`src/rtl/gf_mul_pkg.sv`:
```
// Shared types and constants for the digit-serial GF(2^m) multiplier.
package gf_mul_pkg;

  // Controller states: waiting for operands, stepping digits, holding result.
  typedef enum logic [1:0] {
    IDLE = 2'd0,
    RUN  = 2'd1,
    DONE = 2'd2
  } state_t;

  // Reduction polynomial of sect163 without the x^163 term.
  localparam logic [162:0] GF163_G = 163'hC9;

  // Number of DIGITAL-bit digits needed to cover a DATA_WIDTH-bit multiplier.
  function automatic int num_digits(input int width, input int digit);
    return (width + digit - 1) / digit;
  endfunction

endpackage

```
`src/rtl/gf_mul_digit_ctrl_serial.sv`:
```
// Digit-step block: t_i_j = t_i1_j1 * x^DIGITAL + a * digit(b), reduced mod f.
// The digit is consumed MSB-first, one Horner step per bit.
module serial #(
  parameter int DATA_WIDTH = 163,
  parameter int DIGITAL    = 4
) (
  input  logic [DATA_WIDTH-1:0] a,
  input  logic [DATA_WIDTH-1:0] g,
  input  logic [DIGITAL-1:0]    b,
  input  logic [DATA_WIDTH-1:0] t_i1_j1,
  output logic [DATA_WIDTH-1:0] t_i_j
);

  logic [DATA_WIDTH-1:0] acc;

  // Multiply by x with reduction, then conditionally add a, for each digit bit.
  always_comb begin
    acc = t_i1_j1;
    for (int i = DIGITAL - 1; i >= 0; i--) begin
      acc = {acc[DATA_WIDTH-2:0], 1'b0} ^ ({DATA_WIDTH{acc[DATA_WIDTH-1]}} & g);
      if (b[i]) begin
        acc = acc ^ a;
      end
    end
    t_i_j = acc;
  end

endmodule

```
`src/rtl/gf_mul_digit_ctrl.sv`:
```
// Sequential wrapper around the digit-step block: one GF(2^m) product per
// transaction, b fed MSB-first DIGITAL bits per cycle, one operation in flight.
module gf_mul_digit_ctrl
  import gf_mul_pkg::*;
#(
  parameter int DATA_WIDTH = 163,
  parameter int DIGITAL    = 4
) (
  input  logic                  clk,
  input  logic                  rst_n,
  input  logic                  in_valid,
  output logic                  in_ready,
  input  logic [DATA_WIDTH-1:0] a,
  input  logic [DATA_WIDTH-1:0] b,
  input  logic [DATA_WIDTH-1:0] g,
  output logic                  out_valid,
  input  logic                  out_ready,
  output logic [DATA_WIDTH-1:0] c
);

  localparam int NUM_DIGITS = num_digits(DATA_WIDTH, DIGITAL);
  localparam int BW         = NUM_DIGITS * DIGITAL;
  localparam int CW         = $clog2(NUM_DIGITS + 1);
  localparam logic [CW-1:0] LAST = CW'(NUM_DIGITS - 1);

  state_t                state;
  state_t                state_nxt;
  logic [DATA_WIDTH-1:0] a_r;
  logic [DATA_WIDTH-1:0] g_r;
  logic [DATA_WIDTH-1:0] t;
  logic [DATA_WIDTH-1:0] t_nxt;
  logic [BW-1:0]         b_sh;
  logic [CW-1:0]         cnt;
  logic                  accept;
  logic                  last;

  serial #(
    .DATA_WIDTH (DATA_WIDTH),
    .DIGITAL    (DIGITAL)
  ) u_serial (
    .a       (a_r),
    .g       (g_r),
    .b       (b_sh[BW-1 -: DIGITAL]),
    .t_i1_j1 (t),
    .t_i_j   (t_nxt)
  );

  // State register.
  always_ff @(posedge clk or negedge rst_n) begin
    if (!rst_n) begin
      state <= IDLE;
    end else begin
      state <= state_nxt;
    end
  end

  // Next-state decode and handshake strobes.
  always_comb begin
    state_nxt = state;
    in_ready  = 1'b0;
    accept    = 1'b0;
    last      = 1'b0;
    case (state)
      IDLE: begin
        in_ready = 1'b1;
        if (in_valid) begin
          accept    = 1'b1;
          state_nxt = RUN;
        end
      end
      RUN: begin
        last = (cnt == LAST);
        if (last) begin
          state_nxt = DONE;
        end
      end
      DONE: begin
        if (out_ready) begin
          state_nxt = IDLE;
        end
      end
      default: state_nxt = IDLE;
    endcase
  end

  // Operand capture, digit stepping, result capture and output handshake.
  // The zero pad sits above b so the leading digits contribute nothing.
  always_ff @(posedge clk or negedge rst_n) begin
    if (!rst_n) begin
      a_r       <= '0;
      g_r       <= '0;
      b_sh      <= '0;
      t         <= '0;
      cnt       <= '0;
      c         <= '0;
      out_valid <= 1'b0;
    end else begin
      if (accept) begin
        a_r  <= a;
        g_r  <= g;
        b_sh <= BW'(b);
        t    <= '0;
        cnt  <= '0;
      end
      if (state == RUN) begin
        t    <= t_nxt;
        b_sh <= b_sh << DIGITAL;
        cnt  <= cnt + CW'(1);
      end
      if (last) begin
        c         <= t_nxt;
        out_valid <= 1'b1;
      end
      if (state == DONE && out_ready) begin
        out_valid <= 1'b0;
      end
    end
  end

endmodule

```
`config.mk`:
```
export PLATFORM = ihp-sg13g2
export DESIGN_NAME = gf_mul_digit_ctrl
export DESIGN_NICKNAME = d
export VERILOG_FILES = /design/src/rtl/gf_mul_pkg.sv /design/src/rtl/gf_mul_digit_ctrl_serial.sv /design/src/rtl/gf_mul_digit_ctrl.sv
export SDC_FILE = /design/constraint.sdc
export NUM_CORES = 2
export LEC_CHECK = 0
export BUFFER_PORTS_ARGS = -buffer_cell sg13g2_buf_2
export CAP_MARGIN = 40
export CELL_PAD_IN_SITES_DETAIL_PLACEMENT = 1
export CELL_PAD_IN_SITES_GLOBAL_PLACEMENT = 2
export CORE_MARGIN = 20
export CORE_UTILIZATION = 40
export CTS_CLUSTER_SIZE = 8
export DETAILED_ROUTE_END_ITERATION = 7
export PLACE_DENSITY = 0.91
export SKIP_LAST_GASP = 1
export SLEW_MARGIN = 15
export SYNTH_ARGS = -nofsm -noshare
export SYNTH_HDL_FRONTEND = slang
export SYNTH_SLANG_ARGS = --single-unit
```
`constraint.sdc`:
```
create_clock -name clk -period 1.8 [get_ports clk]
set_input_delay 0.18 -clock clk [delete_from_list [all_inputs] [get_ports clk]]
set_output_delay 0.18 -clock clk [all_outputs]
set_load 0.1 [all_outputs]
```
==> run metrics <==
top cell type's share of synthesized area=41.42%; Detail Route Antenna Nets=0; Worst Hold Class=in -> reg; # H-tree levels=4; DRT Pass-1 Iters=5; initial antenna violation count=9; Place WS=-0.3415 ns; Clock Path Buffers=3; I/O pins=658; TritonCTS Buffers=121; DR vias=slightly below 50k; RSZ-0062 raised after global routing=yes; row cnt=129; 1st-iter DRT viols=around 3k; outcome=finished, violations left; Die Wd=533.9 µm; count leader, synth=nand2_1; crit path setup slack, layout=-0.1944 ns; Synth top cells by count=nand2_1 (1,465), xnor2_1 (1,133), dfrbpq_1 (825), buf_1 (525), o21ai_1 (493); Final Slew Violations=0; Yosys top cell by area=dfrbpq_1; worst-case reg-to-reg path depth=15; wire length of the first global-routing pass=439.7 mm; Clock Skew=roughly 0.018 ns; max-cap check violation count=0; Layout Cells excl Fill=7,652; syn_area_per_cell=16.13 µm²; Clock Latency Late Sink=0.40 ns; vias in the first global route=50.85k; total grt overflow=0; Initial Util=40.56%; max frequency=501.4 MHz; critical path startpoint category=flop; tapcells inserted=0; Tmin final=1.994 ns; WL per Instance=a little over 40 µm; Final Cycle Share=110.8%; Gate Count Post-Synth=just over 6k; Final Hold Fails=0; cell area after layout=0.1245 mm²; placed inst area=between 0.1 and 0.15 mm²; Syn-to-layout area delta=27.57%; Inst Count DP=6,936; core area=0.2406 mm²; CTS sink count=between 800 and 900; Buffers on Ports=between 600 and 700; fill count=approximately 16k; largest net degree at the start of global routing=17; hpwl dp=219.3 mm; worst-margin pin slew=0.3959 ns; Syn Nets=6,544; gpl congestion=0.6001; CP endpoint kind=flop; CP max FO=7; hold path cells=3; max-fanout violation count=1; DIE AREA=0.2851 mm²; antenna cells=0; Post-synth top flop=dfrbpq_1; Clock Root Buffer=buf_16; failing checks=max-fanout violations, negative setup slack; GRT Util Overall=13.46%; Distinct cells, synth=27; Residual DRC=0; Setup CP Type=reg -> reg; fraction of layout cells with a size suffix above 1=16.86%; final layout net count=8,137; Vias/cell=6.419; Final setup viols=320; Area contributors post-synth=dfrbpq_1 (41%), xnor2_1 (17%), nand2_1 (11%); FF+latch count, synth=825; yosys warns=1; Worst Path Required=approximately 2.0 ns; Seq/Total Area, Yosys=about two fifths; Clock transition at path regs=approximately 0.03 ns; Slew headroom=a little over four fifths; WL final=slightly above 300 mm; post-layout util=51.74%; Vert. Die Dim=~530 µm; arrival time of the worst setup path=2.23 ns; Synth Cell Area=0.09758 mm²; CTS tree=built
kinds of logic (layout without fill, tap and decap cells):
family	count (synthesis)	count (layout)	synth area share [%]
simple gates	1996	1996	15.87
xor+xnor	1302	1302	19.37
flops	825	825	41.42
buf+inv	782	2383	7.853
compound gates	661	661	6.472
mux	485	485	9.018
through the flow:
step,setup TNS [ns],hold WS [ns]
after floorplan,0,0.2611
after global placement,-35.04,0.2713
after detailed placement,-42.25,0.2768
after CTS,-11.52,0.01826
after global routing,-55.14,0.02881
final,-28.33,0.1093
state kept, by name, indices dropped and copies added (netlist names):
register   count
a_r          163
g_r          163
state          2
c            163
out_valid      1
b_sh         164
t            163
cnt            6
critical path, cell delays in order (launching register included):
cell,delay [ns]
dfrbpq_2,0.22
buf_8,0.09
nand2_2,0.05
xor2_1,0.12
xnor2_1,0.13
buf_1,0.11
xor2_1,0.13
buf_8,0.13
buf_16,0.08
buf_16,0.07
buf_8,0.07
buf_16,0.07
nand3_1,0.09
mux2_1,0.14
xnor2_1,0.17
o21ai_1,0.16
cell usage in the layout (no fill, tap or decap), types with 6 or more instances in the layout:
master	netlist	layout
nand2_1	1465	1461
xnor2_1	1133	1133
buf_2	138	836
dfrbpq_1	825	817
buf_1	525	611
o21ai_1	493	493
nand3_1	491	491
dlygate4sd3_1	0	488
mux2_1	485	485
buf_16	18	215
xor2_1	169	169
buf_8	45	166
a22oi_1	159	159
buf_4	46	56
inv_1	10	11
nor2_1	10	9
dfrbpq_2	0	8
nand2_2	3	7
nand2b_1	6	6
final cells by class:
cell class                      count  area [µm²]  area share, %
Multi-Input combinational cell   4444       49520          39.78
Sequential cell                   825       40430          32.48
Clock inverter                      1       5.443       0.004373
Inverter                           10       54.43        0.04373
Timing Repair Buffer             2242       28570          22.95
Clock buffer                      130        5897          4.737
timing repair:
action / 4_1_cts / 5_1_grt
setup buffers: 54 / 66
endpoints found under the setup margin: 326 / 336
pin swaps: 153 / 180
gates resized for setup: 174 / 164
hold buffers: 488 / 0
hold endpoints to repair: 489 / 0
worst paths after layout:
check	start	slack (ns)	end
setup / recovery	b_sh[163]$_DFFE_PN0P_	-0.19	c[113]$_DFFE_PN0P_
hold / removal	b[162]	0.11	b_sh[162]$_DFFE_PN0P_
setup reg to reg	b_sh[163]$_DFFE_PN0P_	-0.19	c[113]$_DFFE_PN0P_
hold reg to reg	c[12]$_DFFE_PN0P_	0.28	c[12]$_DFFE_PN0P_
max in group asynchronous	rst_n	0.33	a_r[147]$_DFFE_PN0P_
min in group asynchronous	rst_n	0.30	c[39]$_DFFE_PN0P_
per-layer routing:
layer   GRT usage (%)  routed length, µm  vias to the layer above  share of wire (%)
Metal1              -                  -                    23430                  -
Metal2          32.11             156900                    24020                 51
Metal3          21.89             138900                     1606                 45
Metal4         0.7996              13930                       53                4.5
Metal5        0.02116                584                        -               0.19
Power is left out: the tool's default activity adds up to more than one toggle a clock period on the data nets, which glitch-free logic cannot reach.
